--- config.mk ---
export PLATFORM = asap7
export DESIGN_NAME = vend_controller
export DESIGN_NICKNAME = d
export VERILOG_FILES = /design/src/rtl/vend_pkg.sv /design/src/rtl/vend_controller_slot_arbiter.sv /design/src/rtl/vend_controller.sv
export SDC_FILE = /design/constraint.sdc
export NUM_CORES = 1
export LEC_CHECK = 0
export BUFFER_PORTS_ARGS = -buffer_cell BUFx2_ASAP7_75t_R
export CAP_MARGIN = 15
export CORE_ASPECT_RATIO = 1.5
export CORE_MARGIN = 2
export CORE_UTILIZATION = 31
export CORNER = WC
export DETAILED_ROUTE_END_ITERATION = 8
export HOLD_SLACK_MARGIN = 10.0
export PLACE_DENSITY_LB_ADDON = 0.1
export RECOVER_POWER = 100
export SKIP_LAST_GASP = 1
export SLEW_MARGIN = 10
export SYNTH_ARGS = -nofsm -noshare
export SYNTH_HDL_FRONTEND = slang
export SYNTH_SLANG_ARGS = --single-unit
--- constraint.sdc ---
# times in ps, capacitances in fF
create_clock -name clk -period 810 [get_ports clk]
set_input_delay 162 -clock clk [delete_from_list [all_inputs] [get_ports clk]]
set_output_delay 162 -clock clk [all_outputs]
set_load 0.5 [all_outputs]
--- src/rtl/vend_pkg.sv ---
// Shared types and helpers for the vending controller slice.
package vend_pkg;

  typedef enum logic [1:0] {
    IDLE     = 2'd0,
    CHECK    = 2'd1,
    DISPENSE = 2'd2,
    ERROR    = 2'd3
  } state_t;

  localparam int unsigned N_SLOTS     = 4;
  localparam int unsigned DEF_PRICE_W = 8;
  localparam int unsigned DEF_STOCK_W = 4;
  localparam int unsigned MAX_PRICE_W = 32;
  localparam int unsigned PIDX_W      = $clog2(N_SLOTS * MAX_PRICE_W);

  // Extracts slot idx from a flat price vector packed at stride w (w <= MAX_PRICE_W).
  function automatic logic [MAX_PRICE_W-1:0] price_at(
    input logic [N_SLOTS*MAX_PRICE_W-1:0] prices,
    input int unsigned                    w,
    input logic [1:0]                     idx
  );
    logic [MAX_PRICE_W-1:0] p;
    logic [PIDX_W-1:0]      bi;
    p  = '0;
    bi = '0;
    for (int unsigned b = 0; b < MAX_PRICE_W; b++) begin
      if (b < w) begin
        bi = PIDX_W'(32'(idx) * w + b);
        p[b] = prices[bi];
      end
    end
    return p;
  endfunction

  function automatic logic [N_SLOTS-1:0] slot_onehot(input logic [1:0] idx);
    return N_SLOTS'(1) << idx;
  endfunction

endpackage

--- src/rtl/vend_controller_slot_arbiter.sv ---
// Slot request arbiter: round-robin when VEND_RR_EN is defined, else fixed lowest-index priority.
module slot_arbiter
  import vend_pkg::*;
(
  input  logic [N_SLOTS-1:0] req,
  input  logic [1:0]         ptr,
  output logic               grant_valid,
  output logic [1:0]         grant_idx
);

  logic       found;
  logic [1:0] cand;

`ifdef VEND_RR_EN
  logic [1:0] start;

  always_comb begin
    start       = ptr + 2'd1;
    grant_valid = |req;
    grant_idx   = '0;
    found       = 1'b0;
    cand        = start;
    for (int unsigned i = 0; i < N_SLOTS; i++) begin
      cand = start + 2'(i);
      if (!found && req[cand]) begin
        grant_idx = cand;
        found     = 1'b1;
      end
    end
  end
`else
  logic unused_ptr;
  assign unused_ptr = ^ptr;

  always_comb begin
    grant_valid = |req;
    grant_idx   = '0;
    found       = 1'b0;
    cand        = '0;
    for (int unsigned i = 0; i < N_SLOTS; i++) begin
      cand = 2'(i);
      if (!found && req[cand]) begin
        grant_idx = cand;
        found     = 1'b1;
      end
    end
  end
`endif

endmodule

--- src/rtl/vend_controller.sv ---
// Vending sequencer: pending buy requests, arbitration, stock/balance check, deduct and dispense.
// Optional round-robin grant selected by VEND_RR_EN (see slot_arbiter).
module vend_controller
  import vend_pkg::*;
#(
  parameter int unsigned                   PRICE_W     = DEF_PRICE_W,
  parameter logic [N_SLOTS*PRICE_W-1:0]    PRICES      = {8'd20, 8'd15, 8'd10, 8'd5},
  parameter int unsigned                   STOCK_W     = DEF_STOCK_W,
  parameter int unsigned                   INIT_STOCK  = 5,
  parameter int unsigned                   DISP_CYCLES = 3
) (
  input  logic               clk,
  input  logic               reset_n,
  input  logic [N_SLOTS-1:0] buy_pulse,
  input  logic [PRICE_W-1:0] balance,
  input  logic               restock,
  output logic               deduct,
  output logic [PRICE_W-1:0] deduct_amt,
  output logic [N_SLOTS-1:0] dispense,
  output logic               busy,
  output logic               err_funds,
  output logic               err_stock,
  output logic [N_SLOTS-1:0] stock_empty
);

  localparam int unsigned CNT_W = ($clog2(DISP_CYCLES) > 0) ? $clog2(DISP_CYCLES) : 1;

  state_t             state, state_nxt;
  logic [N_SLOTS-1:0] pending, pending_nxt;
  logic [1:0]         sel, sel_nxt;
  logic [1:0]         rr_ptr;
  logic [CNT_W-1:0]   cnt, cnt_nxt;
  logic [STOCK_W-1:0] stock [N_SLOTS];
  logic [STOCK_W-1:0] stock_nxt [N_SLOTS];
  logic               deduct_nxt, err_funds_nxt, err_stock_nxt;
  logic [PRICE_W-1:0] deduct_amt_nxt, price_sel;
  logic [N_SLOTS-1:0] dispense_nxt;
  logic               grant_valid, grant_take;
  logic [1:0]         grant_idx;

  slot_arbiter u_arb (
    .req         (pending),
    .ptr         (rr_ptr),
    .grant_valid (grant_valid),
    .grant_idx   (grant_idx)
  );

`ifdef VEND_RR_EN
  always_ff @(posedge clk or negedge reset_n) begin
    if (!reset_n)        rr_ptr <= 2'd3;
    else if (grant_take) rr_ptr <= grant_idx;
  end
`else
  assign rr_ptr = 2'd3;
`endif

  assign price_sel = PRICE_W'(price_at((N_SLOTS*MAX_PRICE_W)'(PRICES), PRICE_W, sel));
  assign busy      = (state != IDLE);

  always_comb begin
    stock_empty = '0;
    for (int unsigned i = 0; i < N_SLOTS; i++) stock_empty[i] = (stock[i] == '0);
  end

  always_ff @(posedge clk or negedge reset_n) begin
    if (!reset_n) begin
      state      <= IDLE;
      pending    <= '0;
      sel        <= '0;
      cnt        <= '0;
      deduct     <= 1'b0;
      deduct_amt <= '0;
      dispense   <= '0;
      err_funds  <= 1'b0;
      err_stock  <= 1'b0;
      for (int unsigned i = 0; i < N_SLOTS; i++) stock[i] <= STOCK_W'(INIT_STOCK);
    end else begin
      state      <= state_nxt;
      pending    <= pending_nxt;
      sel        <= sel_nxt;
      cnt        <= cnt_nxt;
      deduct     <= deduct_nxt;
      deduct_amt <= deduct_amt_nxt;
      dispense   <= dispense_nxt;
      err_funds  <= err_funds_nxt;
      err_stock  <= err_stock_nxt;
      for (int unsigned i = 0; i < N_SLOTS; i++) stock[i] <= stock_nxt[i];
    end
  end

  always_comb begin
    state_nxt = state;
    unique case (state)
      IDLE:     if (grant_valid) state_nxt = CHECK;
      CHECK:    state_nxt = ((stock[sel] == '0) || (balance < price_sel)) ? ERROR : DISPENSE;
      DISPENSE: if (cnt == '0) state_nxt = IDLE;
      ERROR:    state_nxt = IDLE;
      default:  state_nxt = IDLE;
    endcase
  end

  always_comb begin
    deduct_nxt     = 1'b0;
    deduct_amt_nxt = '0;
    err_funds_nxt  = 1'b0;
    err_stock_nxt  = 1'b0;
    dispense_nxt   = dispense;
    cnt_nxt        = cnt;
    sel_nxt        = sel;
    grant_take     = 1'b0;
    stock_nxt      = stock;
    unique case (state)
      IDLE: begin
        if (grant_valid) begin
          sel_nxt    = grant_idx;
          grant_take = 1'b1;
        end
      end
      CHECK: begin
        if (stock[sel] == '0) begin
          err_stock_nxt = 1'b1;
        end else if (balance < price_sel) begin
          err_funds_nxt = 1'b1;
        end else begin
          deduct_nxt     = 1'b1;
          deduct_amt_nxt = price_sel;
          dispense_nxt   = slot_onehot(sel);
          stock_nxt[sel] = stock[sel] - STOCK_W'(1);
          cnt_nxt        = CNT_W'(DISP_CYCLES - 1);
        end
      end
      DISPENSE: begin
        if (cnt == '0) dispense_nxt = '0;
        else           cnt_nxt      = cnt - CNT_W'(1);
      end
      default: ;
    endcase
    // Buy set wins over grant clear; restock wins over a coincident decrement.
    pending_nxt = (pending & ~(grant_take ? slot_onehot(grant_idx) : '0)) | buy_pulse;
    if (restock) begin
      for (int unsigned i = 0; i < N_SLOTS; i++) stock_nxt[i] = STOCK_W'(INIT_STOCK);
    end
  end

endmodule

==> results of run 1 <==
==> per-stage QoR <==
stage / power, uW / util
6_report: 190 / 0.381
5_1_grt: 199 / 0.381
4_1_cts: 192 / 0.381
3_5_place_dp: 161 / 0.371
3_3_place_gp: 161 / 0.371
2_1_floorplan: 153 / -
==> routing by layer <==
| layer | vias up | wire length [um] | track usage |
|---|---|---|---|
| M5 | 0 | 34 | 0.0189 |
| M2 | 1137 | 206 | 0.0656 |
| M1 | 777 | - | - |
| M4 | 30 | 28 | 0.0130 |
| M7 | - | 0 | 0 |
| M6 | 0 | 0 | 0 |
| M3 | 71 | 357 | 0.0926 |
==> cells in the mapped netlist <==
library cell / instances / area [um2]
AND2x2: 10 / 0.875
AND2x4: 1 / 0.146
AND3x1: 5 / 0.437
AND4x1: 5 / 0.510
AND5x1: 1 / 0.117
AO21x1: 17 / 1.49
AO21x2: 2 / 0.204
AO32x1: 1 / 0.117
AOI21x1: 6 / 0.700
BUFx12f: 2 / 0.525
BUFx2: 6 / 0.437
BUFx3: 2 / 0.175
BUFx6f: 5 / 0.729
DFFASRHQNx1: 37 / 14.0
INVx1: 34 / 1.49
INVx3: 1 / 0.0729
NAND2x1: 21 / 1.84
NOR2x1: 13 / 1.14
NOR3x1: 6 / 0.962
OA211x2: 14 / 1.63
OA21x2: 4 / 0.408
OA22x2: 2 / 0.292
OA31x2: 1 / 0.219
OAI21x1: 2 / 0.233
OAI22x1: 1 / 0.146
OR2x2: 1 / 0.0875
OR3x1: 1 / 0.0875
OR4x1: 3 / 0.306
OR4x2: 2 / 0.233
OR5x1: 1 / 0.117
TIEHIx1: 1 / 0.0437
TIELOx1: 1 / 0.0437
XNOR2x1: 2 / 0.350
XOR2x1: 2 / 0.350
XOR2x2: 1 / 0.160
==> state kept, by name (all words and copies together), names as in the netlist <==
register and cells:
dispense 4, cnt 2, err_stock 1, deduct 1, sel 2, deduct_amt 4, pending 4, stock 16
err_funds 1, state 2
==> cells by family (layout without fill, tap and decap cells) <==
logic type,Yosys count,in the layout
flip-flops,37,37
XOR/XNOR,5,5
AND/OR/NAND/NOR,70,70
other,2,40
AO/OA/AOI/OAI,50,50
buffers and inverters,50,76
==> placed cells by master, fill, tap and decap left out, types with 4 or more instances in the layout <==
cell,synthesis,routed
OA211x2,14,14
NOR2x1,13,13
BUFx4,0,5
TIEHIx1,1,37
AO21x1,17,17
BUFx2,6,34
AND4x1,5,5
DFFASRHQNx1,37,37
AND3x1,5,5
OA21x2,4,4
AND2x2,10,10
NAND2x1,21,21
NOR3x1,6,6
INVx1,34,34
AOI21x1,6,6
==> worst max path at each step <==
stage / depth (start not counted) / start / to / slack [ps]
after floorplan: 7 / balance[2] / stock[4] / 275
after global placement: 6 / sel[0] / stock[12] / 219
after detailed placement: 6 / sel[0] / stock[4] / 214
after CTS: 6 / sel[0] / stock[12] / 211
after global routing: 6 / sel[0] / stock[12] / 197
final: 6 / sel[0] / stock[12] / 215
==> final cells by class <==
type                    instances  area (um2)  area share
inverters                      35        1.56      0.0428
repair buffers                 33        2.41      0.0660
tie cells                      40        1.75      0.0480
well taps                      88        2.57      0.0704
flip-flops and latches         37        14.0       0.385
multi-input cells             125        13.2       0.361
clock buffers                   8       0.991      0.0272
==> where the power goes <==
part	switching (uW)	internal, uW	total [uW]
clock network	13.5	17.7	31.3
logic	44.0	43.2	87.5
registers	15.7	55.3	71.1
total	73.3	116	190
==> run metrics, run 1 <==
vias in the first global route=1,931; minimum clock period=595 ps; max_cap viols=0; NumNets Final=292; Adder-Cell Fraction of Synth Area=0; final worst-path cycle share=0.735; Final setup viols=0; worst-path cell chain=BUFx2 > OA31x2 > OR5x1 > OA211x2 > XOR2x1 > NAND2x1; TritonCTS Buffers=5; Worst Hold Path Cells=1; DRC=0; sequential area share after synthesis=0.457; design area=36.5 um2; detailed placer's ending HPWL=507 um; die height=16.2 um; WL per Instance=1.71 um; Crit Path Max Fanout=17; initial drt markers=21; DRT antenna net count=0; # diodes=0; Netlist cell types=35; area grow syn2layout=18.8%; grt ovf=0; fillers=534; Clk Latency, worst-skew pair=80 ps; Worst R2R End=stock[12]; Critical path buffers and inverters=1; Power Density=5210 mW/mm2; Worst path max stage delay=174 ps; HP Class=reg2reg; htree depth=2; Worst-Margin Slew=213 ps; final cell count without fillers=366; leak pwr=0.340 uW; worst hold path endpoint=pending[2]; slack of the worst reg-to-reg path=215 ps; Hold Fails Final Rpt=0; Final WS setup=215 ps; #FFs+latches synth=37; Post-Place Setup Slack=214 ps; number of I/O pins=35; Post-Route Skew=4.92 ps; routed wire length=627 um; row cnt=44; clk root buf=BUFx4; Core Area=95.6 um2; CP delay by family, top=flip-flops; Post-CTS Hold Fix Bufs=0; Max Slew Vio Count=0; worst r2r src=sel[0]; Synth Cell Area=30.7 um2; Syn. warnings=1; DP Area=35.5 um2; Routability Congestion=0.549; Inst Count DP=358; Die Wd=12.1 um; die area=196 um2; Critical Path Start Type=register; GRT Resource Usage Total=0.0396; largest family of logic cells by synthesized area=simple AND/OR/NAND/NOR gates; Clock transition at path regs=31 ps; Sink Count=37; post-synthesis compound-gate area fraction=0.177; CP max stage cell=DFFASRHQNx1; share of cells above drive strength 1=0.288; smallest hold slack=95.9 ps; Setup Buffers After CTS=0; Pre-Repair DR Iteration Count=2; post_cts resized=0; Min-Delay Startpoint=pending[2]; Port Buffers=31; Worst Path Arrival=641 ps; post-synthesis simple-gate area fraction=0.223; outcome=complete, no violations; Avg Synthesized Cell Area=0.143 um2; worst path required time=856 ps; RSZ-0062 raised after global routing=no; XOR/XNOR share of the synthesized area=0.0280; maximum clock insertion buffer count=2; Final TNS setup=0 ps; via count=2,015; Vias/cell=5.51; Reg2Reg Depth=6; worst rel slew slack=0.335; Initial Util=0.321; Mapped Cells=214; largest net degree at the start of global routing=21; fmax=1680 MHz; Peak supply drop=1.10 mV; critical path class=reg2reg; clock tree from TritonCTS=done; Worst setup EP type=register; first-pass GRT wire length=977 um
Note: power is estimated with default switching activity, not from simulation.
==> run 2, diff against run 1 <==
==> constraint.sdc (replaced) <==
# times in ps, capacitances in fF
create_clock -name clk -period 560 [get_ports clk]
set_input_delay 112 -clock clk [delete_from_list [all_inputs] [get_ports clk]]
set_output_delay 112 -clock clk [all_outputs]
set_load 0.5 [all_outputs]
==> run 2 against run 1 <==
Effect of this change: register-to-register slack worse by 180 ps; largest cell class unchanged; clock-buffer cell count unchanged; fmax grew 14%; first-iteration DRC count increased by 130%; setup slack lost 180 ps; largest power group unchanged; sequential share of layout area shrank 0.34 points; sequential power increased by 36%; utilization increased by 0.34 points.
==> run metrics, run 2 (synthesized netlist as in run 1, its figures left out) <==
Clk Latency, worst-skew pair=83 ps (was 80 ps); most frequent cells in the layout=37 x DFFASRHQNx1, 37 x TIEHIx1, 36 x BUFx2, 34 x INVx1, 21 x NAND2x1 (was 37 x DFFASRHQNx1, 37 x TIEHIx1, 34 x INVx1, 34 x BUFx2, 21 x NAND2x1); fin util=0.385 (was 0.381); htree depth=2 (unchanged); die height=16.2 um (unchanged); DRC=0 (unchanged); detailed placer's ending HPWL=507 um (about the same); final worst-path cycle share=0.936 (was 0.735); HP Class=in2async (was reg2reg); max reg flops=16 (unchanged); design area=36.8 um2 (was 36.5 um2); DRT antenna net count=0 (unchanged); Die Wd=12.1 um (unchanged); Final WS setup=36.0 ps (was 215 ps); Power Density=7550 mW/mm2 (was 5210 mW/mm2); TritonCTS Buffers=5 (unchanged); Routability Congestion=0.533 (was 0.549); row cnt=44 (unchanged); Top reg by flops=stock (unchanged); Post-Place Setup Slack=21.6 ps (was 214 ps); initial drt markers=49 (was 21); Vias/cell=5.61 (was 5.51); die area=196 um2 (unchanged); Final TNS setup=0 ps (unchanged); Sink Count=37 (unchanged); Post-Route Skew=7.67 ps (was 4.92 ps); minimum clock period=524 ps (was 595 ps); Worst R2R End=deduct_amt[3] (was stock[12]); largest net degree at the start of global routing=25 (was 21); Critical Path Start Type=register (unchanged); critical path class=reg2reg (unchanged); outcome=complete, no violations (unchanged); Worst-Margin Slew=158 ps (was 213 ps); share of cells above drive strength 1=0.298 (was 0.288); Worst Path Arrival=578 ps (was 641 ps); Final setup viols=0 (unchanged); Clock transition at path regs=37 ps (was 31 ps); clock tree from TritonCTS=done (unchanged); vias in the first global route=1,943 (was 1,931); Reg2Reg Depth=9 (was 6); wl on M2=201 um (was 206 um); Initial Util=0.321 (unchanged); fmax=1910 MHz (was 1680 MHz); area grow syn2layout=19.8% (was 18.8%); grt ovf=0 (unchanged); routed length on M4=39 um (was 28 um); DP Area=35.8 um2 (was 35.5 um2); M3 WL post-DR=372 um (was 357 um); NumNets Final=296 (was 292); slack of the worst reg-to-reg path=36 ps (was 215 ps); WL per Instance=1.74 um (was 1.71 um); Max Slew Vio Count=0 (unchanged); max_cap viols=0 (unchanged); Setup Buffers After CTS=0 (unchanged); Worst setup EP type=register (unchanged); RSZ-0062 raised after global routing=no (unchanged); worst path required time=614 ps (was 856 ps); Core Area=95.6 um2 (unchanged); worst rel slew slack=0.507 (was 0.335); worst r2r src=sel[0] (unchanged); # diodes=0 (unchanged); Peak supply drop=1.27 mV (was 1.10 mV); Crit Path Max Fanout=24 (was 17); Post-CTS Hold Fix Bufs=0 (unchanged); Pre-Repair DR Iteration Count=2 (unchanged); maximum clock insertion buffer count=2 (unchanged); GRT Resource Usage Total=0.0404 (was 0.0396); via count=2,077 (was 2,015); first-pass GRT wire length=997 um (was 977 um); post_cts resized=0 (unchanged); Hold Fails Final Rpt=0 (unchanged); Port Buffers=31 (unchanged); clk root buf=BUFx4 (unchanged); leak pwr=0.347 uW (was 0.340 uW); number of I/O pins=35 (unchanged); routed wire length=642 um (was 627 um)
run 2: where the power goes:
part	switching [uW]	internal [uW]
registers	16.9	79.9
logic	69.5	64.8
clock network	20.4	25.6
total	107	170
run 2: worst max-delay path: stages (launching register included):
cell	delay, ps
DFFASRHQNx1	89
BUFx3	63
NAND2x1	30
OA211x2	48
OR4x1	57
NOR2x1	48
OR4x1	64
BUFx3	44
INVx3	17
OA21x2	33
run 2: final cells by class:
cell class / count / area [um2]
clock buffer: 8 / 0.991
fill: 537 / 58.8
inverter: 35 / 1.56
multi-input combinational: 125 / 13.2
sequential: 37 / 14.0
tap: 88 / 2.57
tie: 40 / 1.75
timing repair buffer: 37 / 2.73
run 2: routing by layer:
metal	up-vias	part of all wire	global-route usage
M7	-	0	0
M4	31	0.061	0.0164
M3	84	0.58	0.0944
M5	0	0.044	0.0169
M1	785	-	-
M2	1177	0.31	0.0665
M6	0	0	0
run 2: worst max-delay path by stage:
stage | startpoint | endpoint | slack [ps] | depth (start not counted)
3_5_place_dp | balance[3] | stock[0] | 22 | 7
6_report | sel[0] | deduct_amt[3] | 36 | 9
2_1_floorplan | sel[1] | stock[4] | 45 | 8
5_1_grt | sel[0] | deduct_amt[3] | 10 | 9
3_3_place_gp | balance[3] | stock[0] | 25 | 7
4_1_cts | sel[0] | deduct_amt[3] | 31 | 9
run 2: metrics by stage:
stage               power [uW]  hold slack [ps]  cells
finish                     278             41.7    370
global route               292             42.0    370
CTS                        282             43.3    370
detailed placement         236             98.7    362
global placement           236             98.5    362
floorplan                  222             69.2    252
==> run 3, diff against run 2 <==
--- a/config.mk
+++ b/config.mk
@@ -12,6 +12,7 @@
 export CORE_UTILIZATION = 31
 export CORNER = WC
 export DETAILED_ROUTE_END_ITERATION = 8
+export GPL_TIMING_DRIVEN = 0
 export HOLD_SLACK_MARGIN = 10.0
 export PLACE_DENSITY_LB_ADDON = 0.1
 export RECOVER_POWER = 100
==> run 3 against run 2 <==
Effect of this change: wire length decreased by 1.4%; clock power shrank 21%; setup slack worse by 7.5 ps; non-clock buffer count grew 10; critical path type unchanged; critical endpoint is now stock[12]; largest power group unchanged; highest routed layer unchanged.
==> run metrics, run 3 (synthesized netlist as in run 1, its figures left out) <==
GRT Resource Usage Total=0.0407 (was 0.0404); number of I/O pins=35 (unchanged); fmax=1880 MHz (was 1910 MHz); die height=16.2 um (unchanged); Final TNS setup=0 ps (unchanged); combinational power share=0.538 (was 0.485); Max Slew Vio Count=0 (unchanged); largest net degree at the start of global routing=38 (was 25); Clk pwr share=0.128 (was 0.166); first-pass GRT wire length=1010 um (was 997 um); Vias/cell=5.27 (was 5.61); Initial Util=0.321 (unchanged); worst path required time=606 ps (was 614 ps); Final setup viols=0 (unchanged); worst-path cell chain=BUFx6f > OA211x2 > OA22x2 > OR5x1 > OA211x2 > BUFx6f > XOR2x1 > NAND2x1 (was BUFx3 > NAND2x1 > OA211x2 > OR4x1 > NOR2x1 > OR4x1 > BUFx3 > INVx3 > OA21x2); slack of the worst reg-to-reg path=29 ps (was 36 ps); # diodes=0 (unchanged); CP delay by family, top=compound AO/OA/AOI/OAI gates (was simple AND/OR/NAND/NOR gates); share of cells above drive strength 1=0.322 (was 0.298); Psw=109 uW (was 107 uW); Power Density=7450 mW/mm2 (was 7550 mW/mm2); routed wire length=633 um (was 642 um); minimum clock period=531 ps (was 524 ps); Post-Route Skew=5.35 ps (was 7.67 ps); most frequent cells in the layout=42 x BUFx2, 37 x DFFASRHQNx1, 37 x TIEHIx1, 34 x INVx1, 21 x NAND2x1 (was 37 x DFFASRHQNx1, 37 x TIEHIx1, 36 x BUFx2, 34 x INVx1, 21 x NAND2x1); Pre-Repair DR Iteration Count=4 (was 2); clock tree from TritonCTS=done (unchanged); RSZ-0062 raised after global routing=no (unchanged); Worst-Margin Slew=152 ps (was 158 ps); Crit path depth=8 (was 9); Worst setup EP type=register (unchanged); DRT antenna net count=0 (unchanged); initial drt markers=29 (was 49); Setup Buffers After CTS=0 (unchanged); Critical path buffers and inverters=2 (was 3); via count=2,004 (was 2,077); Worst path max stage delay=108 ps (was 89 ps); Sink Count=37 (unchanged); outcome=complete, no violations (unchanged); worst rel slew slack=0.526 (was 0.507); grt ovf=0 (unchanged); internal power=173 uW (was 170 uW); post_cts resized=0 (unchanged); max reg flops=16 (unchanged); Top reg by flops=stock (unchanged); Reg2Reg Depth=8 (was 9); Peak supply drop=1.55 mV (was 1.27 mV); switching portion of total power=0.386 (was 0.385); maximum clock insertion buffer count=2 (unchanged); Clock transition at path regs=33 ps (was 37 ps); worst r2r src=sel[1] (was sel[0]); Critical Path Start Type=register (unchanged); Post-CTS Hold Fix Bufs=0 (unchanged); WL per Instance=1.67 um (was 1.74 um); Routability Congestion=0.550 (was 0.533); CP Launch Point=sel[1] (was sel[0]); vias in the first global route=1,944 (was 1,943); critical path class=reg2reg (unchanged); Worst R2R End=stock[12] (was deduct_amt[3]); Clk Latency, worst-skew pair=80 ps (was 83 ps); area grow syn2layout=23.7% (was 19.8%); sequential share of power=0.334 (was 0.349); Worst Path Arrival=578 ps (about the same); commonest non-fill, non-tap cell in the layout=BUFx2; htree depth=2 (unchanged); leak pwr=0.386 uW (was 0.347 uW); die area=196 um2 (unchanged); HP Class=in2async (unchanged); final cell count without fillers=380 (was 370); Inst Count DP=370 (was 362); Port Buffers=30 (was 31); Die Wd=12.1 um (unchanged); TritonCTS Buffers=5 (unchanged); detailed placer's ending HPWL=487 um (was 507 um); clk root buf=BUFx4 (unchanged); DRC=0 (unchanged); CP max stage cell=DFFASRHQNx1 (unchanged); max_cap viols=0 (unchanged); NumNets Final=306 (was 296); Core Area=95.6 um2 (unchanged); Worst Setup EP=stock[12] (was deduct_amt[3]); Hold Fails Final Rpt=0 (unchanged); final worst-path cycle share=0.949 (was 0.936); row cnt=44 (unchanged); Crit Path Max Fanout=10 (was 24)
-- run 3: cell types whose count changed in the layout (fill, tap and decap cells not counted) --
cell     before  now
BUFx12f       0    2
BUFx6f        0    5
BUFx10        2    0
BUFx3         2    1
BUFx2        36   42
-- run 3: routing by layer --
metal | part of all wire | GRT usage | wire (um) | vias up
M1 | - | - | - | 806
M2 | 0.33 | 0.0685 | 209 | 1100
M3 | 0.57 | 0.0952 | 362 | 66
M4 | 0.044 | 0.0142 | 28 | 32
M5 | 0.052 | 0.0175 | 33 | 0
M6 | 0 | 0 | 0 | 0
M7 | 0 | 0 | 0 | -
-- run 3: how the worst min path moves through the flow --
stage	startpoint	endpoint	slack (ps)	depth (start not counted)
2_1_floorplan	reset_n	stock[0]	69	0
3_3_place_gp	pending[2]	pending[2]	95	1
3_5_place_dp	pending[2]	pending[2]	98	1
4_1_cts	buy_pulse[1]	pending[1]	50	3
5_1_grt	reset_n	stock[9]	18	1
6_report	reset_n	stock[8]	21	1
-- run 3: metrics by stage --
stage	power (uW)	util	hold slack (ps)	worst slack [ps]	instance area (um2)
floorplan	222	-	69.2	44.5	32.4
global placement	250	0.388	95.3	13.8	37.1
detailed placement	251	0.388	97.7	13.4	37.1
CTS	287	0.396	49.7	10.3	37.8
global route	298	0.397	18.3	7.19	38.0
finish	283	0.397	21.1	28.5	38.0
-- run 3: power groups by stage --
stage                     clock network, uW  registers (uW)  logic (uW)
after CTS                              37.4            95.0         154
after floorplan                           0            94.2         128
after detailed placement                  0            96.6         154
after global routing                   39.4            96.4         162
final                                  36.3            94.5         152
after global placement                    0            96.3         153
-- run 3: final cells by class --
type,count,area [um2]
Fill cell,543,57.6
Sequential cell,37,14.0
Multi-Input combinational cell,125,13.2
Tap cell,88,2.57
Timing Repair Buffer,32,2.33
Buffer,15,1.85
Tie cell,40,1.75
Inverter,35,1.56
Clock buffer,8,0.729
